$ cat src/rtl/judge_hp_unit.sv
// Judge and HP keeper for the factorization game: latches N = Q_A*Q_B at ARM,
// checks factor-pair answers from two players, and tracks each player's HP.
module judge_hp_unit #(
    parameter int DATA_W      = 8,
    parameter int HP_INIT     = 3,
    parameter int LOCK_CYCLES = 50000000
) (
    input  logic              CLK,
    input  logic              RST,
    input  logic              Q_VALID,
    input  logic [DATA_W-1:0] Q_A,
    input  logic [DATA_W-1:0] Q_B,
    input  logic              ARM,
    input  logic              ABORT,
    input  logic              ACK,
    input  logic              NEW_GAME,
    input  logic              P1_SUB,
    input  logic [DATA_W-1:0] P1_X,
    input  logic [DATA_W-1:0] P1_Y,
    input  logic              P2_SUB,
    input  logic [DATA_W-1:0] P2_X,
    input  logic [DATA_W-1:0] P2_Y,
    output logic [1:0]        JUDG,
    output logic              JUDG_VALID,
    output logic              WRONG,
    output logic [1:0]        WRONG_WHO,
    output logic [3:0]        HP1,
    output logic [3:0]        HP2,
    output logic [1:0]        HP_STAT,
    output logic              BUSY
);
    // state  | meaning
    // IDLE   | no round open; NEW_GAME and ARM honoured
    // ARMED  | round open, waiting for submissions
    // CHECK  | one cycle: judge the pending answers
    // RESULT | correct answer reported, held until ACK
    localparam logic [1:0] IDLE   = 2'd0;
    localparam logic [1:0] ARMED  = 2'd1;
    localparam logic [1:0] CHECK  = 2'd2;
    localparam logic [1:0] RESULT = 2'd3;

    localparam int PW     = 2 * DATA_W;
    localparam int LOCK_W = $clog2(LOCK_CYCLES + 1);

    logic [1:0]        r_state;
    logic [1:0]        w_state_nxt;
    logic [PW-1:0]     r_n;
    logic [DATA_W-1:0] r_p1x, r_p1y, r_p2x, r_p2y;
    logic              r_p1_pend, r_p2_pend;
    logic [LOCK_W-1:0] r_lock1, r_lock2;
    logic [1:0]        r_judg;
    logic              r_judg_valid;
    logic              r_wrong;
    logic [1:0]        r_wrong_who;
    logic [3:0]        r_hp1, r_hp2;
    logic [1:0]        r_hp_stat;
    logic              r_busy;

    logic              w_acc1, w_acc2;
    logic              w_ok1, w_ok2, w_any_ok;
    logic              w_judge;
    logic [PW-1:0]     w_prod1, w_prod2;

    // Operand order needs no special handling: the product is commutative.
    assign w_prod1 = PW'(r_p1x) * PW'(r_p1y);
    assign w_prod2 = PW'(r_p2x) * PW'(r_p2y);
    assign w_ok1   = r_p1_pend && (r_p1x >= DATA_W'(2)) && (r_p1y >= DATA_W'(2)) && (w_prod1 == r_n);
    assign w_ok2   = r_p2_pend && (r_p2x >= DATA_W'(2)) && (r_p2y >= DATA_W'(2)) && (w_prod2 == r_n);
    assign w_any_ok = w_ok1 || w_ok2;

    assign w_acc1  = (r_state == ARMED) && !ABORT && P1_SUB && (r_lock1 == '0);
    assign w_acc2  = (r_state == ARMED) && !ABORT && P2_SUB && (r_lock2 == '0);
    assign w_judge = (r_state == CHECK) && !ABORT;

    always_comb begin
        w_state_nxt = r_state;
        case (r_state)
            IDLE:    if (ARM && Q_VALID) w_state_nxt = ARMED;
            ARMED:   if (ABORT) w_state_nxt = IDLE;
                     else if (w_acc1 || w_acc2) w_state_nxt = CHECK;
            CHECK:   if (ABORT) w_state_nxt = IDLE;
                     else if (w_any_ok) w_state_nxt = RESULT;
                     else w_state_nxt = ARMED;
            RESULT:  if (ACK) w_state_nxt = IDLE;
            default: w_state_nxt = IDLE;
        endcase
    end

    always_ff @(posedge CLK or posedge RST) begin
        if (RST) begin
            r_state      <= IDLE;
            r_busy       <= 1'b0;
            r_n          <= '0;
            r_p1x        <= '0;
            r_p1y        <= '0;
            r_p2x        <= '0;
            r_p2y        <= '0;
            r_p1_pend    <= 1'b0;
            r_p2_pend    <= 1'b0;
            r_lock1      <= '0;
            r_lock2      <= '0;
            r_judg       <= 2'b00;
            r_judg_valid <= 1'b0;
            r_wrong      <= 1'b0;
            r_wrong_who  <= 2'b00;
            r_hp1        <= 4'(HP_INIT);
            r_hp2        <= 4'(HP_INIT);
            r_hp_stat    <= 2'b00;
        end else begin
            r_state   <= w_state_nxt;
            r_busy    <= (w_state_nxt != IDLE);
            r_wrong   <= 1'b0;
            r_hp_stat <= {(r_hp1 == 4'd0), (r_hp2 == 4'd0)};

            if (r_state == IDLE && ARM && Q_VALID)
                r_n <= PW'(Q_A) * PW'(Q_B);

            if (w_acc1) begin
                r_p1x     <= P1_X;
                r_p1y     <= P1_Y;
                r_p1_pend <= 1'b1;
            end
            if (w_acc2) begin
                r_p2x     <= P2_X;
                r_p2y     <= P2_Y;
                r_p2_pend <= 1'b1;
            end
            if (r_state == CHECK || (r_state == ARMED && ABORT)) begin
                r_p1_pend <= 1'b0;
                r_p2_pend <= 1'b0;
            end

            // A wrong answer only counts when nobody got it right this check.
            if (w_judge && !w_any_ok && r_p1_pend) r_lock1 <= LOCK_W'(LOCK_CYCLES);
            else if (r_lock1 != '0)                r_lock1 <= r_lock1 - LOCK_W'(1);
            if (w_judge && !w_any_ok && r_p2_pend) r_lock2 <= LOCK_W'(LOCK_CYCLES);
            else if (r_lock2 != '0)                r_lock2 <= r_lock2 - LOCK_W'(1);

            if (w_judge && !w_any_ok) begin
                r_wrong     <= 1'b1;
                r_wrong_who <= {r_p2_pend, r_p1_pend};
            end

            if (w_judge && w_any_ok) begin
                r_judg       <= {w_ok2, w_ok1};
                r_judg_valid <= 1'b1;
                if (w_ok1) r_hp2 <= (r_hp2 != 4'd0) ? r_hp2 - 4'd1 : 4'd0;
                if (w_ok2) r_hp1 <= (r_hp1 != 4'd0) ? r_hp1 - 4'd1 : 4'd0;
            end else if (r_state == RESULT && ACK) begin
                r_judg       <= 2'b00;
                r_judg_valid <= 1'b0;
            end

            if (r_state == IDLE && NEW_GAME) begin
                r_hp1 <= 4'(HP_INIT);
                r_hp2 <= 4'(HP_INIT);
            end
        end
    end

    assign JUDG       = r_judg;
    assign JUDG_VALID = r_judg_valid;
    assign WRONG      = r_wrong;
    assign WRONG_WHO  = r_wrong_who;
    assign HP1        = r_hp1;
    assign HP2        = r_hp2;
    assign HP_STAT    = r_hp_stat;
    assign BUSY       = r_busy;
endmodule

$ cat config.mk
export PLATFORM = asap7
export DESIGN_NAME = judge_hp_unit
export DESIGN_NICKNAME = d
export VERILOG_FILES = /design/src/rtl/judge_hp_unit.sv
export SDC_FILE = /design/constraint.sdc
export NUM_CORES = 1
export LEC_CHECK = 0
export BUFFER_PORTS_ARGS = -buffer_cell BUFx2_ASAP7_75t_R
export CORE_UTILIZATION = 58
export CORNER = BC
export CTS_BUF_LIST = BUFx8_ASAP7_75t_R
export DETAILED_ROUTE_END_ITERATION = 12
export PLACE_DENSITY_LB_ADDON = 0.08
export SYNTH_ARGS = -nofsm -noshare
export SYNTH_HDL_FRONTEND = slang
export SYNTH_SLANG_ARGS = --single-unit
$ cat constraint.sdc
# times in ps, capacitances in fF
create_clock -name CLK -period 540 [get_ports CLK]
set_input_delay 27 -clock CLK [delete_from_list [all_inputs] [get_ports CLK]]
set_output_delay 27 -clock CLK [all_outputs]
set_load 0.5 [all_outputs]
After elaboration in Yosys (flattened, before gate mapping)
Index checks and enable logic that the tools add are counted.

operators by class
  mux-type cells = 28
  $mul = 3
  shifts and indexed selects = 0
  reductions and logical operators = 47
  magnitude comparators = 4
  div/mod/pow operators = 0
  bitwise logic cells = 0
  equal/unequal tests = 5
  add/sub/neg operators = 4

operators with widths
  operator                 count
  $mux W26                 4
  $logic_not A26 Y1        2
  $reduce_bool A26 Y1      2
  $sub A26 B1 Y26 const B  2
  $mul A8 B8 Y16           3
  $eq A16 B16 Y1           2
  $ge A8 B2 Y1 const B     4
  $mux W4                  8
  $logic_and A1 B1 Y1      22
  $reduce_bool A2 Y1       9
  $mux W2                  8
  $logic_not A4 Y1         2
  $pmux W2 S4              1
  $reduce_bool A4 Y1       2
  $sub A4 B1 Y4 const B    2
  $mux W1                  7
  $eq A2 B2 Y1 const B     2
  $reduce_and A2 Y1        2
  $logic_or A1 B1 Y1       3
  $eq A2 B1 Y1 const B     1
  $logic_not A1 Y1         2
  $logic_not A2 Y1         1

word-level totals
  bits in writable memories = 0
  bits in read-only memories = 0
  memories = 0
  bits of input ports = 57
  word-level logic and storage cells = 109
  latch bits = 0
  register bits = 121
  output and inout bits = 17

Longest topological paths before layout
Gate-level depths: netlist (run 1).

  word-level depth = 9
  mapped depth = 26
  gate-level depth less buffers = 25

Worst setup path before layout (run 1)
OpenSTA, ideal clock, no wires.

  kind = flip-flop to flip-flop
  from = reg r_p1x[0]
  to = reg r_lock2[11]
  stages on the path, launching flop included = 21
  data required time = 525.3 ps
  buffers on the path = 2
  path slack = -82.6 ps
  setup time = 14.7 ps
  arrival = 607.9 ps
  clock period less this slack = 622.6 ps
  path through = DFFASRHQNx1 -> BUFx2 -> OR4x1 -> INVx1 -> FAx1 -> XOR2x2 -> FAx1 -> FAx1 -> INVx1 -> MAJx2 -> FAx1 -> XNOR2x2 -> OR3x1 -> OR4x1 -> OR5x1 -> OR4x1 -> OR5x1 -> OA33x2 -> NAND2x2 -> BUFx3 -> OA21x2

on the way
  cells in the longest elaborated chain, start to end = 9
  elaborated cells between the ends (all ways) = 12
  those cells by class = mul: 1; order compare: 1; eq/ne: 1; mux: 1; reduce/logical: 8

ends and longest elaborated chain
  what                                                    line  source
  start: declaration                                      48    logic [DATA_W-1:0] r_p1x, r_p1y, r_p2x, r_p2y;
  start signal: assignment                                94    r_p1x <= '0;
  start signal: assignment                                119   r_p1x <= P1_X;
  branches (longest 3 deep; another with $mul A8 B8 Y16)  n/a
  $logic_and A1 B1 Y1 *                                   67    assign w_ok1 = r_p1_pend && (r_p1x >= DATA_W'(2)) && (r_p1y >= DATA_W'(2)) && (w_prod1 == r_n);
  $logic_or A1 B1 Y1 *                                    69    assign w_any_ok = w_ok1 || w_ok2;
  $logic_not A1 Y1 *                                      136   if (w_judge && !w_any_ok && r_p2_pend) r_lock2 <= LOCK_W'(LOCK_CYCLES);
  $logic_and A1 B1 Y1 * (2 in a row)                      136
  $mux W26 or $reduce_bool A2 Y1 (tied branches)          n/a
  end signal: assignment                                  136
  end signal: assignment                                  137   else if (r_lock2 != '0) r_lock2 <= r_lock2 - LOCK_W'(1);
  end: declaration                                        50    logic [LOCK_W-1:0] r_lock1, r_lock2;

Mark *: on every way between the ends.
A chain may end at the register's enable or synchronous reset.

Worst setup path after layout (run 1)
  from = reg r_p1y[2]
  to = reg r_lock2[2]

on the way
  cells in the longest elaborated chain, start to end = 8
  elaborated cells between the ends (all ways) = 11
  those cells by class = mul: 1; order compare: 1; eq/ne: 1; mux: 1; reduce/logical: 7

ends and longest elaborated chain
  what                                                   line    source
  start: declaration                                     48
  start signal: assignment                               95      r_p1y <= '0;
  start signal: assignment                               120     r_p1y <= P1_Y;
  $mul A8 B8 Y16 or $ge A8 B2 Y1 (tied branches)         65, 67
  $eq A16 B16 Y1 or $logic_and A1 B1 Y1 (tied branches)  67
  $logic_and A1 B1 Y1 *                                  67
  $logic_or A1 B1 Y1 *                                   69
  $logic_not A1 Y1 *                                     136
  $logic_and A1 B1 Y1 * (2 in a row)                     136
  $mux W26 or $reduce_bool A2 Y1 (tied branches)         n/a

Every way passes the cells marked *; elsewhere a longest branch is shown, timed or not.

==> results.py, run 1 <==
metrics = {
    "final_layout": {
        "drive_above_1_share": 0.4541,
        "fillers": 1658,
        "syn2layout_area_growth_pct": 20.85,
        "nets": 1980,
        "final_core_util": 0.7148,
        "fin_area_um2": 222.9,
        "fin_cells": 1962,
        "antennaDiodeCount": 0,
    },
    "setup_path": {
        "reg2reg_from": "r_p1y[2]",
        "path_max_fanout": 8,
        "regToRegSetupSlack_ps": -33,
        "crit_top_cell": "FAx1",
        "required_ps": 574,
        "worstSetupEndpointType": "flop",
        "slowest_delay_ps": 45,
        "cp_slowest_cell": "FAx1",
        "ff2ff_path_depth": 21,
        "critPathLaunchType": "flop",
        "crit_chain": "BUFx3, BUFx6f, OR2x2, FAx1, FAx1, INVx1, FAx1, INVx1, FAx1, BUFx3, XOR2x2, XNOR2x1, XNOR2x2, OR4x1, OR5x1, OR4x1, OR5x1, OA33x2, BUFx6f, NAND2x2, OA21x2",
        "reg2reg_to": "r_lock2[2]",
        "arrival_ps": 606,
        "worstSetupPathType": "reg2reg",
    },
    "timing": {
        "fin_crit_sh": 1.060,
        "whs_ps": -2.744,
        "slew_viol_final": 0,
        "worst_slew_pin_slew_ps": 229.5,
        "rsz0062_at_grt": "yes",
        "finalHoldViolations": 2,
        "finalSetupViolCount": 64,
        "worst_slack_ps": -32.55,
        "max-slew-margin-rel": 0.2827,
        "clock.fmax_mhz": 1747,
        "final.setup_skew_ps": 4.390,
        "fin_crit_ps": 572.5,
    },
    "global_routing": {
        "grt_pass1_wl_mm": 5.897,
        "overflow": 0,
        "groute.layer.m3.usage": 0.2540,
        "grt.m4_usage": 0.02421,
        "grt_busiest_layer": "M3",
        "grt_pass1_vias": 12810,
        "grt_max_degree": 80,
        "grt_use_m2": 0.2515,
        "grt_usage": 0.1148,
    },
    "min_path": {
        "hold_path_class": "in2async",
    },
    "die": {
        "rows": 65,
        "die_y_um": 19.83,
        "die_x_um": 19.83,
        "ios": 74,
        "core_um2": 311.8,
        "die-area_um2": 393.2,
        "start_util": 0.5914,
    },
    "routing": {
        "ant_nets": 0,
        "firstDrtPassIters": 4,
        "drt-m2-wl_mm": 1.246,
        "totalWireLength_mm": 3.535,
        "wire_per_inst_um": 1.802,
        "via_per_inst": 6.674,
        "drt_iter0_drc": 280,
        "vias": 13090,
        "dr_wl_m4_um": 276,
        "dr_wl_m3_mm": 1.925,
        "drcViolationCount": 0,
    },
    "logic_synthesis": {
        "async_reset_ff_frac": 1.000,
        "synth_flop_cell": "DFFASRHQNx1",
        "syn_area_um2": 184.4,
        "synth.avg_cell_area_um2": 0.1300,
        "syn_inst": 1418,
        "yosysSeqAreaShare": 0.2487,
        "yosys_register_bits": 121,
        "yosysWarnings": 1,
        "synth.distinct_cells": 39,
    },
    "power_and_ir_drop": {
        "p_clk_frac": 0.140,
        "p_comb_frac": 0.680,
        "p_sw_w": 0.0008780,
        "leakagePower_nw": 160.2,
        "switching_share": 0.3781,
        "p_seq_frac": 0.179,
        "ir_worst_vdd_mv": 5.225,
        "power_density_nw_per_um2": 10420,
        "p_int_w": 0.001444,
    },
    "clocking": {
        "clk_transition_reported_paths_ps": 15,
        "cts-root-buf": "BUFx8",
        "cts.sinks": 121,
        "h-tree-depth": 4,
        "cts_buffer_depth": 2,
        "clk_latency_ps": 50,
        "cts_tree": "done",
        "cts_buffers": 17,
    },
    "place": {
        "placedCellCount": 1861,
        "io_buffers": 73,
        "place_area_um2": 211.8,
        "globalplace.congestion": 0.5773,
        "dp_slack_ps": -37.64,
        "dpl.hpwl_mm": 2.841,
    },
    "outcome": {
        "violations": "negative hold slack, negative setup slack",
        "outcome": "finished, violations left",
    },
    "run": {
        "maxCapViolations": 0,
    },
}
==> metrics by stage <==
step	total power [W]	TNS, ps
floorplan	0.001694	-3252
global placement	0.001925	-1484
detailed placement	0.001940	-1777
CTS	0.002312	-1738
global route	0.002406	-2741
finish	0.002322	-1624
==> registers in the layout, summed over array words and instances, names as in the netlist, 4 cells and up <==
| register | count |
|---|---|
| HP1 | 4 |
| HP2 | 4 |
| r_lock1 | 26 |
| r_lock2 | 26 |
| r_n | 16 |
| r_p1x | 8 |
| r_p1y | 8 |
| r_p2x | 8 |
| r_p2y | 8 |
==> cell families after synthesis <==
| group | share of synthesized area |
|---|---|
| adders and majority gates | 0.1346 |
| DFF | 0.2487 |
| other | 0.0002372 |
| AOI/OAI and AO/OA | 0.1111 |
| buffers and inverters | 0.07052 |
| xor gates and xnor gates | 0.1655 |
| and+or+nand+nor | 0.2693 |
==> power by group through the flow <==
stage	sequential [W]	combinational, W	clock (W)
finish	0.000416	0.00158	0.000326
CTS	0.000416	0.00156	0.000331
floorplan	0.000414	0.00128	0
global placement	0.000422	0.00150	0
detailed placement	0.000422	0.00152	0
global route	0.000420	0.00164	0.000342
==> worst max-delay path: cells and delay by family, from the launching register on <==
| family | cells | cell delay (ps) |
|---|---|---|
| xor+xnor | 3 | 68 |
| fa+ha+maj | 4 | 147 |
| flops | 1 | 43 |
| buf+inv | 6 | 95 |
| compound gates | 2 | 55 |
| simple gates | 6 | 142 |
==> cell usage after synthesis, types with 3 or more instances <==
cell,n,share of area
OAI22x1,6,0.0047
XNOR2x2,149,0.13
AND5x1,9,0.0057
AOI22x1,3,0.0024
AND3x1,53,0.025
AO222x2,3,0.0028
BUFx3,3,0.0014
MAJx2,29,0.021
NAND2x1,72,0.034
DFFASRHQNx1,121,0.25
NOR3x1,4,0.0035
AND4x1,26,0.014
NAND3x1,6,0.0052
XNOR2x1,3,0.0028
OA21x2,59,0.033
AOI211x1,4,0.0038
XOR2x2,38,0.033
BUFx2,57,0.023
AND2x2,111,0.053
INVx1,187,0.044
OR3x1,20,0.0095
AO21x1,34,0.016
AO22x1,4,0.0028
OR5x1,10,0.0063
OR2x2,46,0.022
AOI21x1,29,0.018
OA211x2,11,0.0070
OA22x2,11,0.0087
OA33x2,4,0.0032
NOR2x1,162,0.077
OR4x1,24,0.013
FAx1,103,0.11
OAI21x1,10,0.0063
==> routing by layer <==
metal,share of wire,vias to the layer above
M4,0.078,84
M5,0.024,0
M1,-,5005
M7,0,-
M6,0,0
M3,0.54,609
M2,0.35,7396
==> how the worst max path moves through the flow <==
stage | to | slack [ps] | start | cells past startpoint
5_1_grt | r_lock2[2] | -49 | r_p1y[2] | 21
4_1_cts | r_lock1[9] | -35 | r_p1y[3] | 19
3_3_place_gp | r_lock1[25] | -33 | r_p1y[2] | 19
2_1_floorplan | r_lock1[16] | -67 | r_p1x[0] | 21
3_5_place_dp | r_lock1[25] | -38 | r_p1y[2] | 19
6_report | r_lock2[2] | -33 | r_p1y[2] | 21
==> placed cells by master (no fill, tap or decap), types with 4 or more instances in the layout <==
master and count:
OA211x2 11, OR2x2 46, AND3x1 52, OA33x2 4, NOR2x1 155, NOR2x2 7, AND5x1 6, AO22x1 4
AND4x1 26, INVx1 185, OA22x2 11, BUFx3 184, OR4x1 24, OAI22x1 6, MAJx2 29, AO21x1 34
BUFx2 111, TIEHIx1 121, NAND2x1 71, OA21x2 59, OR3x1 20, NOR3x1 4, AND2x2 110, INVx5 5
BUFx6f 27, OAI21x1 10, XOR2x2 38, AOI211x1 4, FAx1 103, DFFASRHQNx1 121, XNOR2x2 149, BUFx8 19
AOI21x1 29, NAND3x1 6, OR5x1 10
==> what timing repair did <==
item,CTS,global route
cloned,1,2
endpoints found under the setup margin,67,67
setup buffers,19,10
hold buffers,36,2
endpoints found under the hold margin,45,2
resized for setup,12,12
pin swaps,45,33
==> cell type report <==
type | count | area (um^2) | share of cell area
sequential | 121 | 45.87 | 0.2058
multi-input combinational | 1048 | 126.7 | 0.5685
tap | 130 | 3.791 | 0.01701
clock inverter | 12 | 1.298 | 0.005823
tie | 121 | 5.293 | 0.02375
inverter | 187 | 8.223 | 0.03690
clock buffer | 19 | 3.324 | 0.01492
timing repair buffer | 324 | 28.36 | 0.1272
No activity file was read; power rests on OpenSTA's default activity.
==> run 2, diff against run 1 <==
- CORE_MARGIN: default -> 2
- SKIP_LAST_GASP: default -> 1
==> run 2 against run 1 <==
The flow finishes with violations (negative setup slack); cell count rose by 0.20%; critical endpoint is now r_lock2[4]; first-iteration DRC count fell by 14%; fmax fell by 0.67%; die area rose by 21%; combinational power barely moved; critical path type unchanged.
==> results.py, run 2 (synthesized netlist as in run 1, its figures left out) <==
metrics = {
    "die": {
        "ios": 74,
        "core_um2": 311.8,
        "die_x_um": 21.83,
        "die_y_um": 21.83,
        "die-area_um2": 476.5,
        "rows": 65,
        "start_util": 0.5914,
    },
    "final_layout": {
        "fillers": 1721,
        "nets": 1983,
        "drive_above_1_share": 0.4553,
        "layout_common_cells": "INVx1, BUFx3, NOR2x1",
        "fin_cells": 1966,
        "reg_top3": "r_lock1 (26), r_lock2 (26), r_n (16)",
        "antennaDiodeCount": 0,
        "final_common_cell": "INVx1",
        "syn2layout_area_growth_pct": 21.10,
    },
    "power_and_ir_drop": {
        "power_density_nw_per_um2": 10430,
        "leakagePower_nw": 160.3,
        "p_seq_frac": 0.178,
        "p_comb_frac": 0.683,
        "ir_worst_vdd_mv": 5.291,
        "p_clk_frac": 0.139,
        "p_int_w": 0.001431,
        "p_sw_w": 0.0008981,
        "power_w": 0.002329,
        "switching_share": 0.3856,
    },
    "place": {
        "placedCellCount": 1860,
        "dp_slack_ps": -53.58,
        "io_buffers": 73,
        "globalplace.congestion": 0.5852,
        "dpl.hpwl_mm": 2.921,
    },
    "routing": {
        "via_per_inst": 6.719,
        "drcViolationCount": 0,
        "totalWireLength_mm": 3.598,
        "vias": 13210,
        "ant_nets": 0,
        "firstDrtPassIters": 4,
        "drt_iter0_drc": 242,
        "wire_per_inst_um": 1.830,
    },
    "clocking": {
        "clk_transition_reported_paths_ps": 13,
        "clk_latency_ps": 51,
        "cts_buffer_depth": 2,
        "cts.sinks": 121,
        "h-tree-depth": 4,
        "cts_buffers": 17,
        "cts-root-buf": "BUFx8",
        "cts_tree": "done",
    },
    "timing": {
        "max-slew-margin-rel": 0.2580,
        "worst_slew_pin_slew_ps": 237.5,
        "final.setup_skew_ps": 4.874,
        "slew_viol_final": 0,
        "fin_crit_ps": 576.4,
        "finalHoldViolations": 0,
        "clock.fmax_mhz": 1735,
        "finalSetupViolCount": 67,
        "tns_ps": -1923,
        "fin_crit_sh": 1.067,
        "rsz0062_at_grt": "yes",
        "worst_slack_ps": -36.41,
    },
    "setup_path": {
        "crit_chain": "BUFx6f, BUFx6f, NOR2x2, FAx1, INVx1, FAx1, INVx1, FAx1, INVx1, FAx1, OA211x2, AO21x1, OR2x2, OA33x2, OA211x2, XNOR2x2, OR5x1, OA33x2, BUFx6f, NAND2x2, OA21x2",
        "path_max_fanout": 8,
        "slowest_delay_ps": 57,
        "worstSetupEndpointType": "flop",
        "crit_end": "r_lock2[4]",
        "cp_slowest_cell": "FAx1",
        "crit_start": "r_p2y[2]",
        "reg2reg_from": "r_p2y[2]",
        "path_buf_inv": 6,
        "ff2ff_path_depth": 21,
        "required_ps": 574,
        "regToRegSetupSlack_ps": -36,
        "worstSetupPathType": "reg2reg",
        "cp_top_family": "compound AO/OA/AOI/OAI gates",
        "crit_top_cell": "FAx1",
        "arrival_ps": 610,
        "reg2reg_to": "r_lock2[4]",
        "critPathLaunchType": "flop",
        "cp.depth": 21,
    },
    "global_routing": {
        "grt_usage": 0.09330,
        "grt_max_degree": 66,
        "grt_pass1_wl_mm": 5.954,
        "overflow": 0,
        "grt_pass1_vias": 12580,
    },
    "min_path": {
        "hold_path_class": "in2async",
    },
    "run": {
        "maxCapViolations": 0,
    },
    "outcome": {
        "outcome": "finished, violations left",
        "violations": "negative setup slack",
    },
}
## run 2: cell types whose count changed in the layout (fill, tap and decap cells not counted), sizes merged
cell     delta
BUF         +1
INV         +2
CKINVDC     +1
## run 2: what timing repair did
action	in CTS	in global routing
setup endpoints to repair	67	67
gates resized for setup	17	6
setup buffers	19	11
pin swaps	59	31
endpoints found under the hold margin	32	6
cloned	2	1
hold buffers	37	6
## run 2: worst min-delay path by stage
stage,cells past startpoint,startpoint,endpoint
2_1_floorplan,1,P1_X[0],r_p1x[0]
3_3_place_gp,1,WRONG_WHO[1],WRONG_WHO[1]
3_5_place_dp,1,WRONG_WHO[0],WRONG_WHO[0]
4_1_cts,3,P1_X[4],r_p1x[4]
5_1_grt,3,P2_Y[5],r_p2y[5]
6_report,2,RST,r_p1y[0]
## run 2: through the flow
| step | utilization | hold WS (ps) | cell area, um^2 |
|---|---|---|---|
| finish | 0.7163 | 1.106 | 223.3 |
| global route | 0.7163 | 0.06469 | 223.3 |
| CTS | 0.7115 | 0.2447 | 221.8 |
| detailed placement | 0.6793 | 39.45 | 211.8 |
| global placement | 0.6793 | 39.88 | 211.8 |
| floorplan | - | 31.88 | 191.1 |
## run 2: final cells by class
| type | count | area, um^2 | area share |
|---|---|---|---|
| inverters | 187 | 8.238 | 0.03689 |
| tie cells | 121 | 5.293 | 0.02370 |
| multi-input cells | 1048 | 126.7 | 0.5675 |
| repair buffers | 327 | 28.58 | 0.1280 |
| clock buffers | 17 | 2.974 | 0.01332 |
| clock inverters | 15 | 1.837 | 0.008226 |
| well taps | 130 | 3.791 | 0.01697 |
| flip-flops and latches | 121 | 45.87 | 0.2054 |
## run 2: per-layer routing
| layer | GRT usage | wire [um] | up-vias |
|---|---|---|---|
| M5 | 0.02140 | 102 | 0 |
| M3 | 0.2042 | 1940 | 580 |
| M7 | 0 | 0 | - |
| M4 | 0.02661 | 280 | 115 |
| M2 | 0.1986 | 1276 | 7502 |
| M1 | - | - | 5012 |
| M6 | 0 | 0 | 0 |
## run 2: power groups by stage
stage / Combinational [W] / Clock (W) / Sequential (W)
after floorplan: 0.00128 / 0 / 0.000414
final: 0.00159 / 0.000325 / 0.000415
after global placement: 0.00151 / 0 / 0.000421
after detailed placement: 0.00152 / 0 / 0.000421
after CTS: 0.00155 / 0.000328 / 0.000415
after global routing: 0.00165 / 0.000341 / 0.000419
==> run 3, diff against run 2 <==
- GPL_TIMING_DRIVEN: default -> 0
==> run 3 against run 2 <==
The run still ends with negative setup slack unresolved; die area did not move; worst setup slack got worse by 23 ps; combinational power fell by 6%; first-iteration DRC count rose by 24%; flip-flop and latch count did not move; global-route usage rose by 0.21 points; core utilization fell by 1.5 points; critical path depth fell by 2; via count fell by 1.5%; non-clock buffer count fell by 58; critical endpoint is now r_lock2[11].
==> results.py, run 3 (synthesized netlist as in run 1, its figures left out) <==
metrics = {
    "min_path": {
        "hold_path_class": "in2reg",
        "hold_depth": 3,
        "whs_endpoint": "r_p1y[3]",
        "min_from": "P1_Y[3]",
    },
    "routing": {
        "dr_wl_m3_mm": 2.055,
        "wire_per_inst_um": 1.937,
        "ant_nets": 0,
        "firstDrtPassIters": 4,
        "dr_wl_m4_um": 270,
        "totalWireLength_mm": 3.695,
        "drt_iter0_drc": 301,
        "drcViolationCount": 0,
        "drt-m2-wl_mm": 1.274,
        "vias": 13010,
        "via_per_inst": 6.817,
    },
    "final_layout": {
        "syn2layout_area_growth_pct": 18.52,
        "drive_above_1_share": 0.4370,
        "layout_common_cells": "INVx1, NOR2x1, XNOR2x2",
        "final_common_cell": "INVx1",
        "final_core_util": 0.7010,
        "reg_top3": "r_lock1 (26), r_lock2 (26), r_n (16)",
        "nets": 1925,
        "antennaDiodeCount": 0,
    },
    "timing": {
        "rsz0062_at_grt": "yes",
        "fin_crit_ps": 599.2,
        "finalSetupViolCount": 67,
        "final.setup_skew_ps": 6.660,
        "tns_ps": -3133,
        "worst_slew_pin_slew_ps": 128.6,
        "clock.fmax_mhz": 1669,
        "slew_viol_final": 0,
        "worst_slack_ps": -59.25,
        "fin_crit_sh": 1.110,
        "finalHoldViolations": 0,
        "max-slew-margin-rel": 0.5981,
    },
    "die": {
        "rows": 65,
        "start_util": 0.5914,
        "die_y_um": 21.83,
        "die-area_um2": 476.5,
        "ios": 74,
        "core_um2": 311.8,
        "die_x_um": 21.83,
    },
    "setup_path": {
        "worstSetupEndpointType": "flop",
        "worstSetupPathType": "reg2reg",
        "reg2reg_to": "r_lock2[11]",
        "required_ps": 576,
        "regToRegSetupSlack_ps": -59,
        "reg2reg_from": "r_p1x[2]",
        "path_max_fanout": 10,
        "arrival_ps": 635,
        "critPathLaunchType": "flop",
        "ff2ff_path_depth": 19,
    },
    "clocking": {
        "cts.sinks": 121,
        "h-tree-depth": 4,
        "cts_buffers": 17,
        "clk_latency_ps": 52,
        "clk_transition_reported_paths_ps": 14,
        "cts_tree": "done",
        "cts_buffer_depth": 2,
        "cts-root-buf": "BUFx8",
    },
    "power_and_ir_drop": {
        "power_density_nw_per_um2": 10160,
        "power_w": 0.002220,
        "leakagePower_nw": 155.9,
        "ir_worst_vdd_mv": 5.376,
    },
    "place": {
        "globalplace.congestion": 0.5685,
        "dpl.hpwl_mm": 2.845,
        "io_buffers": 67,
    },
    "run": {
        "maxCapViolations": 0,
    },
    "global_routing": {
        "grt_max_degree": 63,
        "grt_pass1_wl_mm": 6.037,
        "grt_usage": 0.09543,
        "grt_pass1_vias": 12510,
        "overflow": 0,
    },
    "outcome": {
        "outcome": "finished, violations left",
        "violations": "negative setup slack",
    },
}
## run 3: changes by cell type in the layout (fill, tap and decap cells not counted), moves of 2 or more
cell / previous run / this run
BUFx16f: 0 / 2
INVx3: 1 / 5
INVx5: 7 / 3
NAND2x1: 68 / 72
BUFx3: 182 / 94
BUFx2: 116 / 138
BUFx12f: 0 / 2
BUFx4f: 1 / 4
NAND2x2: 6 / 2
## run 3: where the power goes
part | internal, W | leakage, nW | total (W) | switching [W]
clock | 0.000158 | 3.48 | 0.000314 | 0.000157
sequential | 0.000354 | 14.6 | 0.000415 | 0.0000610
combinational | 0.000840 | 138 | 0.00149 | 0.000651
total | 0.00135 | 156 | 0.00222 | 0.000869
## run 3: critical path, stage by stage (launching register included)
cell and delay (ps):
DFFASRHQNx1 51, BUFx3 29, NOR2x1 16, XNOR2x2 27, XNOR2x2 22, XNOR2x2 28, XOR2x2 26, FAx1 55
MAJx2 25, FAx1 38, XNOR2x2 29, OR3x1 22, OR4x1 25, OR5x1 32, OR4x1 25, OR5x1 33
OA33x2 40, NAND2x2 19, BUFx6f 19, OA21x2 16
## run 3: worst max-delay path by stage
stage | to | cells after the start | slack (ps) | startpoint
global placement | r_lock2[9] | 20 | -106 | r_p1x[1]
floorplan | r_lock1[16] | 21 | -67 | r_p1x[0]
detailed placement | r_lock2[9] | 20 | -109 | r_p1x[1]
finish | r_lock2[11] | 19 | -59 | r_p1x[2]
CTS | r_lock2[9] | 20 | -61 | r_p1x[0]
global route | r_lock1[11] | 22 | -73 | r_p1y[2]
## run 3: cell type report
class / instances / area, um^2
clock buffer: 17 / 2.974
buffer: 61 / 6.022
sequential: 121 / 45.87
tie: 121 / 5.293
fill: 1684 / 93.22
multi-input combinational: 1048 / 126.6
inverter: 187 / 8.252
timing repair buffer: 208 / 18.12
tap: 130 / 3.791
clock inverter: 15 / 1.648
## run 3: metal layers
metal,up-vias,track usage,part of all wire
M6,0,0,0
M4,100,0.02088,0.073
M1,4897,-,-
M3,570,0.2158,0.56
M5,0,0.02098,0.025
M7,-,0,0
M2,7439,0.2015,0.34
## run 3: what timing repair did
action                     CTS  global route
pin swaps                   49            30
hold buffers                37             3
hold endpoints to repair    57             3
setup endpoints to repair   67            67
resized for setup           46            10
cloned                       3             0
setup buffers               77            20
## run 3: metrics by stage
stage	worst slack, ps	cell area, um^2	hold WS, ps	std cells
CTS	-61.47	216.1	0.1152	1885
detailed placement	-108.7	200.4	38.48	1737
floorplan	-66.82	191.1	31.88	1538
global placement	-105.5	199.7	39.56	1735
global route	-73.40	218.6	0.1486	1908
finish	-59.25	218.6	3.030	1908
